### src/rtl/dl_rr_arbiter.sv
// dl_rr_arbiter
// Round-robin merge of NUM_REQ valid/ready requesters into one registered
// output stage. The winner's payload and index are captured on the clock
// edge after the grant; a full output register is refilled in the same cycle
// the downstream accepts it, so back-to-back transfers carry no bubble.
//
// Optional feature macro: DL_ARB_LOCK_EN
//   When defined, the req_lock port exists and a transfer from a locked
//   requester keeps the priority pointer on that requester.
//
// Ports:
//   clk        clock, all state on posedge
//   rst        asynchronous active-high reset
//   req_valid  per-requester valid
//   req_data   payloads, requester i at [i*DATA_W +: DATA_W]
//   req_ready  per-requester ready, one-hot or zero
//   out_valid  output register holds an entry
//   out_data   registered payload
//   out_src    index of the requester that supplied out_data
//   out_ready  downstream accepts the entry
//   req_lock   (DL_ARB_LOCK_EN only) hold priority on the granted requester
module dl_rr_arbiter #(
  parameter int NUM_REQ = 4,
  parameter int DATA_W  = 32,
  parameter int SRC_W   = $clog2(NUM_REQ)
) (
  input  logic                      clk,
  input  logic                      rst,
  input  logic [NUM_REQ-1:0]        req_valid,
  input  logic [NUM_REQ*DATA_W-1:0] req_data,
  output logic [NUM_REQ-1:0]        req_ready,
  output logic                      out_valid,
  output logic [DATA_W-1:0]         out_data,
  output logic [SRC_W-1:0]          out_src,
  input  logic                      out_ready
`ifdef DL_ARB_LOCK_EN
  ,
  input  logic [NUM_REQ-1:0]        req_lock
`endif
);

  logic                r_out_valid;
  logic [DATA_W-1:0]   r_out_data;
  logic [SRC_W-1:0]    r_out_src;
  logic [SRC_W-1:0]    r_ptr;

  logic [DATA_W-1:0]   w_req_arr [NUM_REQ];
  logic                w_load;
  logic                w_found;
  logic                w_xfer;
  logic [SRC_W-1:0]    w_gnt_idx;
  logic [DATA_W-1:0]   w_gnt_data;
  logic [SRC_W:0]      w_sum;
  logic [SRC_W-1:0]    w_scan;
  logic [SRC_W-1:0]    w_ptr_inc;
  logic [SRC_W-1:0]    w_ptr_nxt;
  logic [NUM_REQ-1:0]  w_req_ready;

  for (genvar gi = 0; gi < NUM_REQ; gi++) begin : g_unpack
    assign w_req_arr[gi] = req_data[gi*DATA_W +: DATA_W];
  end

  assign w_load = !r_out_valid || out_ready;

  // Scan from r_ptr upward with wrap; first asserted request wins.
  always_comb begin
    w_found    = 1'b0;
    w_gnt_idx  = '0;
    w_gnt_data = '0;
    w_sum      = '0;
    w_scan     = '0;
    for (int k = 0; k < NUM_REQ; k++) begin
      w_sum = {1'b0, r_ptr} + (SRC_W+1)'(k);
      if (w_sum >= (SRC_W+1)'(NUM_REQ)) begin
        w_sum = w_sum - (SRC_W+1)'(NUM_REQ);
      end
      w_scan = w_sum[SRC_W-1:0];
      if (!w_found && req_valid[w_scan]) begin
        w_found    = 1'b1;
        w_gnt_idx  = w_scan;
        w_gnt_data = w_req_arr[w_scan];
      end
    end
  end

  // rst gates ready so no requester sees a handshake while the stage is held in reset.
  assign w_xfer = w_found && w_load && !rst;

  always_comb begin
    w_req_ready = '0;
    if (w_xfer) begin
      w_req_ready[w_gnt_idx] = 1'b1;
    end
  end

  assign req_ready = w_req_ready;

  always_comb begin
    if (w_gnt_idx == SRC_W'(NUM_REQ-1)) begin
      w_ptr_inc = '0;
    end else begin
      w_ptr_inc = w_gnt_idx + SRC_W'(1);
    end
    w_ptr_nxt = w_ptr_inc;
`ifdef DL_ARB_LOCK_EN
    if (req_lock[w_gnt_idx]) begin
      w_ptr_nxt = w_gnt_idx;
    end
`endif
  end

  always_ff @(posedge clk or posedge rst) begin
    if (rst) begin
      r_out_valid <= 1'b0;
      r_out_data  <= '0;
      r_out_src   <= '0;
      r_ptr       <= '0;
    end else if (w_load) begin
      if (w_xfer) begin
        r_out_valid <= 1'b1;
        r_out_data  <= w_gnt_data;
        r_out_src   <= w_gnt_idx;
        r_ptr       <= w_ptr_nxt;
      end else begin
        // Drained with nothing pending: payload and source are left as-is.
        r_out_valid <= 1'b0;
      end
    end
  end

  assign out_valid = r_out_valid;
  assign out_data  = r_out_data;
  assign out_src   = r_out_src;

endmodule

### config.mk
export PLATFORM = asap7
export DESIGN_NAME = dl_rr_arbiter
export DESIGN_NICKNAME = d
export VERILOG_FILES = /design/src/rtl/dl_rr_arbiter.sv
export SDC_FILE = /design/constraint.sdc
export NUM_CORES = 1
export LEC_CHECK = 0
export BUFFER_PORTS_ARGS = -buffer_cell BUFx2_ASAP7_75t_R
export CAP_MARGIN = 20
export CORE_MARGIN = 1.5
export CORE_UTILIZATION = 30
export CORNER = TC
export CTS_CLUSTER_SIZE = 8
export DETAILED_ROUTE_END_ITERATION = 10
export GPL_TIMING_DRIVEN = 0
export SKIP_CTS_REPAIR_TIMING = 1
export SYNTH_ARGS = -nofsm -noshare
export SYNTH_HDL_FRONTEND = slang
export SYNTH_SLANG_ARGS = --single-unit
export TNS_END_PERCENT = 5
### constraint.sdc
# times in ps, capacitances in fF
create_clock -name clk -period 240 [get_ports clk]
set_input_delay 48 -clock clk [delete_from_list [all_inputs] [get_ports clk]]
set_output_delay 48 -clock clk [all_outputs]
set_load 0.5 [all_outputs]
Word level (Yosys, flattened, before mapping)
Index checks and enable logic that the tools add are counted.

word-level totals
  register bits = 37
  input bits = 135
  output and inout port bits = 39

cells by class
  $add $sub $neg = 8
  $lt $le $gt $ge = 14
  equal/unequal tests = 1
  mux-type cells = 41
  bitwise logic cells = 4
  reduce and logical (&&, ||, !) cells = 13

operator list
  cell                   number
  $mux W32               12
  $bmux W32 S2           4
  $ge A3 B3 Y1 const B   7
  $mux W2                9
  $lt A2 B3 Y1 const B   5
  $not A2 Y3             4
  $mux W1                10
  $bmux W1 S2            4
  $sub A2 B1 Y2 const B  4
  $add A2 B2 Y3 const B  2
  $logic_and A1 B1 Y1    6
  $logic_not A1 Y1       5
  $mux W4                1
  $add A2 B1 Y3 const B  1
  $ge A2 B3 Y1 const B   1
  $add A2 B1 Y2 const B  1
  $demux W1 S2           1
  $eq A2 B2 Y1 const B   1
  $ge A2 B1 Y1 const B   1
  $reduce_and A2 Y1      1
  $logic_or A1 B1 Y1     1

Longest topological paths before layout
Gate-level depths: netlist of the first run.

  word-level depth = 19
  mapped depth = 7
  depth with buffers taken out = 5

Worst setup path after synthesis of the first run
OpenSTA, ideal clock, no wires.

  path type = register to output
  from = register r_ptr[0]
  to = output port req_ready[0]
  data arrival time = 210.1 ps
  data required time = 192.0 ps
  setup slack = -18.1 ps
  cell stages (with the launch flop) = 7
  path buffers = 2
  cell sequence = DFFASRHQNx1 > BUFx3 > BUFx2 > AO21x1 > AOI221x1 > OR3x1 > INVx1

between the ends
  longest elaborated chain between the ends = 19
  elaborated cells between the ends (all ways) = 45

ends and longest elaborated chain
  element                                                 line  text
  from (decl)                                             45    logic [SRC_W-1:0] r_ptr;
  from (signal assigned)                                  123   r_ptr <= w_ptr_nxt;
  branches (longest 18 deep; another with $add A2 B1 Y3)  --
  $mux W4 (*)                                             91    if (w_xfer) begin
  to (decl)                                               31    output logic [NUM_REQ-1:0] req_ready,

Every way passes the cells marked *. The select of a mux whose other input is x is not followed.

Worst setup path in the final report of the first run
Same ends and word-level chain as after synthesis.

==> results of run 1 <==
-- sequential cells by signal, indices dropped and copies added (netlist names) --
| name | flops |
|---|---|
| out_data | 32 |
| out_src | 2 |
| out_valid | 1 |
| r_ptr | 2 |
-- path summary, 6_finish.rpt --
| check | end |
|---|---|
| max | req_ready[0] |
| min | r_ptr[0] |
| max reg2reg | out_data[18] |
| min reg2reg | out_src[0] |
| max in group asynchronous | out_data[3] |
| min in group clk | out_valid |
-- cells in the final DEF, fill, tap and decap left out, drive strengths merged --
cell type	count
OA211	3
AOI21	1
AO32	1
XOR2	1
OA21	6
OAI21	3
INV	44
AO21	166
AO222	32
OR3	1
OA22	32
BUF	239
AOI221	1
DFFASRHQN	37
AND2	131
AND4	1
NAND2	4
OA222	1
TIEHI	37
NOR2	6
OR2	1
AND3	2
AO22	1
-- through the flow --
step | instance area (um^2) | hold WS, ps | total power (W)
after floorplan | 62.65 | 55.15 | 0.001072
after global placement | 78.08 | 57.46 | 0.001319
after detailed placement | 78.35 | 57.39 | 0.001321
after CTS | 79.07 | 8.326 | 0.001439
after global routing | 80.39 | 7.497 | 0.001536
final | 80.39 | 8.699 | 0.001471
-- layer usage --
layer  GRT usage (%)  vias to the layer above
M5             3.816                        0
M2             19.22                     3210
M3             15.89                      338
M7                 0                        -
M6                 0                        0
M1                 -                     2286
M4             3.659                      113
-- cells by family after synthesis --
group                  Yosys count  synth area share (%)
AO/OA/AOI/OAI                  247                 44.20
other                            1               0.07187
buffers and inverters           96                 11.12
flip-flops                      37                 23.05
XOR/XNOR                         1                0.2635
AND/OR/NAND/NOR                146                 21.30
-- where the power goes --
part,internal [W],switching [W],leakage (nW),total [W]
logic,0.000587,0.000471,57.4,0.00106
clock network,0.0000553,0.0000637,0.904,0.000119
registers,0.000273,0.0000209,6.77,0.000294
-- Yosys cell counts --
| library cell | number |
|---|---|
| AO32x2 | 1 |
| AO22x2 | 1 |
| INVx1 | 43 |
| OR2x2 | 1 |
| NAND2x1 | 4 |
| OA211x2 | 3 |
| OA22x2 | 32 |
| NOR2x2 | 3 |
| OA21x2 | 6 |
| AND3x1 | 2 |
| AO21x2 | 2 |
| OA222x2 | 1 |
| AO222x2 | 32 |
| INVx2 | 1 |
| AOI21x1 | 1 |
| XOR2x2 | 1 |
| BUFx12f | 1 |
| TIEHIx1 | 1 |
| DFFASRHQNx1 | 37 |
| AND4x1 | 1 |
| BUFx6f | 9 |
| BUFx2 | 35 |
| BUFx3 | 4 |
| OAI21x1 | 3 |
| NOR2x1 | 3 |
| BUFx4f | 3 |
| AOI221x1 | 1 |
| OR3x1 | 1 |
| AO21x1 | 164 |
| AND2x2 | 131 |
-- area by class of cell --
cell class	instances	area (um^2)	area share (%)
sequential	37	14.03	17.45
timing repair buffer	181	13.57	16.88
tie	37	1.618	2.013
inverter	44	1.968	2.448
tap	104	3.033	3.772
buffer	52	5.380	6.692
multi-input combinational	394	40.08	49.85
clock buffer	6	0.7144	0.8886
==> impl_metrics.ini, run 1 <==
[route]
wl_m3_um = 961
drtAntennaViolNets = 0
dr.max_layer_used = M5
vias = 5947
drt_first_pass_iters = 3
routed-wl-m4_um = 199
wirelength_mm = 2.216
wl_m2_um = 902
post_drt_wl_per_cell_um = 2.592
drc = 0
vias_per_cell = 6.956
dr.first_iter.drc_count = 85

[global_routing]
overflow = 0
grtUsageTotal_pct = 8.671
grt_max_degree = 22
grt_pass1_wl_mm = 3.204
grt_pass1_vias = 5541

[setup_path]
slowest_stage = DFFASRHQNx1
path_delay_family = buffers and inverters
crit_buf_inv = 4
max_stage_delay_ps = 61
cp.depth = 7
crit_fanout = 6
arrival_ps = 286
end_kind = output pin
r2r_slack_ps = -55
critPathLaunchType = register
worstRegToRegCells = 8
crit_type = reg2out
crit_chain = BUFx6f -> BUFx12f -> AO21x1 -> AOI221x1 -> OR3x1 -> INVx1 -> BUFx3
worstReg2RegStart = r_ptr[0]
cp.required_ps = 192
critPathLaunch = r_ptr[0]

[run_status]
status = finished, violations left
violations = negative setup slack

[sta]
clock_skew_ps = 3.668
finalHoldViolations = 0
max_freq_mhz = 2998
rsz0062_at_grt = true
tns_ps = -1992
finalCritPeriodShare_pct = 139.0
relSlewSlack_pct = 69.82
drv_slew = 0
setup_viol = 37
worstMarginPinSlew_ps = 96.56
post-route-min-period_ps = 333.5
worst_slack_ps = -93.51

[floorplan]
die-area_um2 = 297.3
start_util_pct = 30.52
die_y_um = 17.24
row_count = 52
dieWidth_um = 17.24
io_pins = 174
core-area_um2 = 199.4

[clocking]
numCtsBuffers = 5
cts_tree = done
cts_max_level = 2
clock_sinks = 37
cts_root_buf = BUFx4
clk_latency_ps = 58
cts.path.max_buffers = 2
clk_pin_slew_ps = 25

[synthesis]
synth-seq-area-share_pct = 23.05
synthesis.area_um2 = 60.86
synth_cells = 528
ys_types = 30
syn_area_per_cell_um2 = 0.1153
yosysWarnings = 1
synth_top_area_share_pct = 23.57
synth_area_leaders = AO21x1, DFFASRHQNx1, AND2x2
ys_ff_latch = 37
synth_top_area_cell = AO21x1

[power]
power.leakage_nw = 65.07
p_per_area_nw_per_um2 = 18300
ir_worst_vdd_v = 0.004111

[cells_and_area]
antenna_cells = 0
fill_cells = 1114
area_growth_pct = 32.10
final_util_pct = 40.32
final_layout_size_suffix_gt1_share_pct = 60.72
fin_nets = 887
layout.cells.non_filler = 855

[placed_design]
gp_congestion = 0.5592
preCtsSetupSlack_ps = -69.30
dp_hpwl_mm = 1.703
port_buffers = 170
placedCellCount = 839

[job]
max_cap_violations = 0

[hold_path]
hold_class = in2async
Note: power is estimated with default switching activity, not from simulation.
==> inputs of run 2 (changes only) <==
--- a/config.mk
+++ b/config.mk
@@ -13,6 +13,7 @@
 export CTS_CLUSTER_SIZE = 8
 export DETAILED_ROUTE_END_ITERATION = 10
 export GPL_TIMING_DRIVEN = 0
+export RECOVER_POWER = 25
 export SKIP_CTS_REPAIR_TIMING = 1
 export SYNTH_ARGS = -nofsm -noshare
 export SYNTH_HDL_FRONTEND = slang
==> constraint.sdc (replaced) <==
# times in ps, capacitances in fF
create_clock -name clk -period 240 [get_ports clk]
set_input_delay 48 -clock clk [delete_from_list [all_inputs] [get_ports clk]]
set_output_delay 48 -clock clk [all_outputs]
set_load 2 [all_outputs]
==> run 2 against run 1 <==
Effect of this change: the run still ends with negative setup slack unresolved; global-route usage rose by 0.16 points; total power is 2.6% higher; first-iteration DRC count up 34%; largest power group unchanged.
==> impl_metrics.ini, run 2 (synthesized netlist as in run 1, its figures left out) <==
[sta]
post-route-min-period_ps = 338.4
clock_skew_ps = 3.938
max_freq_mhz = 2955
finalCritPeriodShare_pct = 141.0
setup_viol = 37
finalHoldViolations = 0
worstMarginPinSlew_ps = 151.7
drv_slew = 0
relSlewSlack_pct = 52.59
worst_slack_ps = -98.39
tns_ps = -1965
rsz0062_at_grt = true

[setup_path]
crit_type = reg2out
arrival_ps = 290
critPathLaunchType = register
end_kind = output pin
cp.required_ps = 192
slowest_stage = DFFASRHQNx1
crit_fanout = 10
crit_chain = OAI21x1 -> BUFx3 -> NOR2x1 -> AND2x2 -> BUFx2
max_stage_delay_ps = 70

[placed_design]
dp_hpwl_mm = 1.719
gp_congestion = 0.5601
port_buffers = 170
placedCellCount = 839

[cells_and_area]
final_common_cell = BUFx2
antenna_cells = 0
area_growth_pct = 31.50
largest_reg_flops = 32
final_util_pct = 40.14
fin_nets = 885
final_cell_mix = BUFx2, AO21x1, AND2x2
final_layout_size_suffix_gt1_share_pct = 60.59
layout.cells.non_filler = 855

[clocking]
cts_tree = done
numCtsBuffers = 5
clock_sinks = 37
clk_pin_slew_ps = 23
cts_root_buf = BUFx4
cts.path.max_buffers = 2
clk_latency_ps = 59
cts_max_level = 2

[route]
drtAntennaViolNets = 0
post_drt_wl_per_cell_um = 2.604
wirelength_mm = 2.226
drc = 0
vias = 5929
drt_first_pass_iters = 4
vias_per_cell = 6.935
dr.first_iter.drc_count = 114

[floorplan]
core-area_um2 = 199.4
die-area_um2 = 297.3
dieWidth_um = 17.24
row_count = 52
start_util_pct = 30.52
io_pins = 174
die_y_um = 17.24

[global_routing]
grt_pass1_vias = 5709
grtUsageTotal_pct = 8.830
grt_pass1_wl_mm = 3.266
grt_max_degree = 22
overflow = 0

[job]
max_cap_violations = 0

[hold_path]
hold_class = in2reg

[power]
ir_worst_vdd_v = 0.004035
power.leakage_nw = 64.20
p_per_area_nw_per_um2 = 18860

[run_status]
status = finished, violations left
violations = negative setup slack
run 2: final cells by class:
class | instances | area, um^2
fillers | 1168 | 119.4
multi-input cells | 394 | 40.08
flip-flops and latches | 37 | 14.03
repair buffers | 179 | 13.19
plain buffers | 52 | 5.293
well taps | 104 | 3.033
inverters | 44 | 1.954
tie cells | 37 | 1.618
clock buffers | 7 | 0.7582
clock inverters | 1 | 0.07290
run 2: stage by stage:
step	setup slack [ps]	cell area, um^2	hold slack [ps]	power [W]
after floorplan	-16.55	62.52	55.15	0.001107
after global placement	-73.23	77.94	57.53	0.001355
after detailed placement	-73.37	78.22	57.66	0.001358
after CTS	-124.5	79.05	6.156	0.001483
after global routing	-111.7	80.03	15.00	0.001573
final	-98.39	80.03	17.42	0.001509
run 2: power breakdown:
part           internal, W  switching, W
registers         0.000273     0.0000212
logic             0.000581      0.000509
clock network    0.0000574     0.0000669
total             0.000911      0.000598
run 2: final timing paths:
path                       startpoint           end  slack (ps)  cells after the start
setup / recovery            out_valid  req_ready[2]         -98                      5
hold / removal              out_ready     out_valid          17                      3
setup reg to reg             r_ptr[0]  out_data[18]         -53                      8
hold reg to reg            out_src[0]    out_src[0]          57                      1
max in group asynchronous         rst   out_data[1]          97                      3
min in group asynchronous         rst     out_valid          25                      2
run 2: per-layer routing:
layer  GRT usage (%)  wire length, um  vias up
M7                 0                0        -
M6                 0                0        0
M5             4.260              173        0
M4             3.620              204      114
M3             16.26              953      374
M2             19.23              893     3157
M1                 -                -     2284
run 2: worst max-delay path: cells and delay by family (launching register included):
family | cells | cell delay [ps]
compound gates | 1 | 56
buf+inv | 2 | 67
simple gates | 2 | 37
flops | 1 | 70
==> inputs of run 3 (changes only) <==
--- a/config.mk
+++ b/config.mk
@@ -14,7 +14,6 @@
 export DETAILED_ROUTE_END_ITERATION = 10
 export GPL_TIMING_DRIVEN = 0
 export RECOVER_POWER = 25
-export SKIP_CTS_REPAIR_TIMING = 1
 export SYNTH_ARGS = -nofsm -noshare
 export SYNTH_HDL_FRONTEND = slang
 export SYNTH_SLANG_ARGS = --single-unit
==> run 3 against run 2 <==
Effect of this change: the flow still finishes with violations (negative setup slack); wire length is 0.58% higher; cell count is 0.12% higher; flip-flop and latch count stayed put; via count is 0.27% higher; register-to-register slack worse by 4 ps; fmax is 2.0% higher; die area stayed put.
==> impl_metrics.ini, run 3 (synthesized netlist as in run 1, its figures left out) <==
[run_status]
status = finished, violations left
violations = negative setup slack

[route]
dr.max_layer_used = M5
post_drt_wl_per_cell_um = 2.616
wl_m3_um = 963
dr.first_iter.drc_count = 97
drtAntennaViolNets = 0
vias = 5945
wl_m2_um = 895
vias_per_cell = 6.945
routed-wl-m4_um = 206
wirelength_mm = 2.239
drt_first_pass_iters = 4
drc = 0

[sta]
drv_slew = 0
post-route-min-period_ps = 331.6
tns_ps = -2077
worst_slack_ps = -91.59
max_freq_mhz = 3016
worstMarginPinSlew_ps = 152.2
rsz0062_at_grt = true
clock_skew_ps = 3.961
relSlewSlack_pct = 52.44
finalHoldViolations = 0
setup_viol = 38
finalCritPeriodShare_pct = 138.2

[cells_and_area]
antenna_cells = 0
final_common_cell = BUFx2
final_cell_area_um2 = 80.28
final_layout_size_suffix_gt1_share_pct = 60.64
area_growth_pct = 31.91
fin_nets = 886
multiInputGateArea_um2 = 40.14
final_cell_mix = BUFx2, AO21x1, AND2x2
register_area_um2 = 14.03
largest_reg_flops = 32
layout.cells.non_filler = 856
fill_cells = 1162

[clocking]
cts_root_buf = BUFx4
cts.path.max_buffers = 2
cts_hold_buf = 0
cts_tree = done
clock_sinks = 37
cts_max_level = 2
clk_pin_slew_ps = 25
clk_latency_ps = 58
numCtsBuffers = 5

[setup_path]
arrival_ps = 284
crit_type = reg2out
crit_fanout = 8
critPathLaunchType = register
crit_chain = BUFx6f -> INVx4 -> BUFx6f -> OA222x2 -> NOR2x1 -> AND2x2 -> BUFx3
worstRegToRegCells = 8
path_delay_family = buffers and inverters
worstReg2RegStart = r_ptr[0]
slowest_stage = DFFASRHQNx1
worst_path_most_repeated_cell = BUFx6f
crit_buf_inv = 4
end_kind = output pin
timing.rr.end = out_data[18]
r2r_slack_ps = -57
max_stage_delay_ps = 63
cp.required_ps = 192

[job]
max_cap_violations = 0

[global_routing]
grtUsageTotal_pct = 8.898
grt_pass1_wl_mm = 3.288
grt_max_degree = 22
overflow = 0
grt_pass1_vias = 5741

[placed_design]
placedCellCount = 839
preCtsSetupSlack_ps = -73.37
dp_hpwl_mm = 1.719
port_buffers = 170
gp_congestion = 0.5601
place_area_um2 = 78.22

[power]
power.leakage_nw = 64.67
p_total_w = 0.001514
p_per_area_nw_per_um2 = 18860
ir_worst_vdd_v = 0.004192

[hold_path]
min-delay-start = out_ready
hold_path_depth = 3
hold_class = in2reg
worstHoldEndpoint = out_valid

[floorplan]
start_util_pct = 30.52
die_y_um = 17.24
die-area_um2 = 297.3
io_pins = 174
dieWidth_um = 17.24
core-area_um2 = 199.4
row_count = 52
## run 3: cell count changes in the layout (fill, tap and decap cells not counted), sizes merged
cell,previous run,this run
BUF,238,239
## run 3: power by group
part,internal (W),total [W],switching [W]
sequential,0.000273,0.000294,0.0000212
clock,0.0000574,0.000124,0.0000669
combinational,0.000584,0.00110,0.000512
## run 3: metrics by stage
step                      utilization [%]  hold slack (ps)
after floorplan                         -            55.15
after global placement              39.09            57.53
after detailed placement            39.23            57.66
after CTS                           40.26            6.156
after global routing                40.26            15.20
final                               40.26            17.72
## run 3: worst register-to-register path, stage delays in order, from the launching register on
cell         delay (ps)
DFFASRHQNx1          63
BUFx6f               25
BUFx3                24
BUFx3                29
BUFx3                32
AND2x2               27
AO21x1               22
AO222x2              43
OA22x2               26
## run 3: timing repair
item                       in CTS  in global routing
setup buffers                   8                  1
pin swaps                       4                  1
gates resized for setup        18                  2
setup endpoints to repair      40                 38
## run 3: worst max path at each step
stage	start	end	slack, ps	cells after the start
floorplan	r_ptr[0]	req_ready[0]	-17	6
global placement	req_valid[2]	req_ready[0]	-73	8
detailed placement	req_valid[2]	req_ready[0]	-73	8
CTS	r_ptr[1]	req_ready[2]	-93	7
global route	r_ptr[0]	req_ready[0]	-105	7
finish	r_ptr[0]	req_ready[2]	-92	7
## run 3: layer usage
metal | vias to the layer above | GRT usage [%]
M1 | 2286 | -
M5 | 0 | 4.260
M2 | 3186 | 19.30
M3 | 359 | 16.50
M6 | 0 | 0
M4 | 114 | 3.620
M7 | - | 0
## run 3: final cells by class
type | count | share of cell area [%]
Sequential cell | 37 | 17.47
Inverter | 44 | 2.452
Timing Repair Buffer | 180 | 16.65
Buffer | 52 | 6.593
Clock inverter | 1 | 0.09081
Tap cell | 104 | 3.778
Clock buffer | 7 | 0.9444
Tie cell | 37 | 2.016
Multi-Input combinational cell | 394 | 50.00
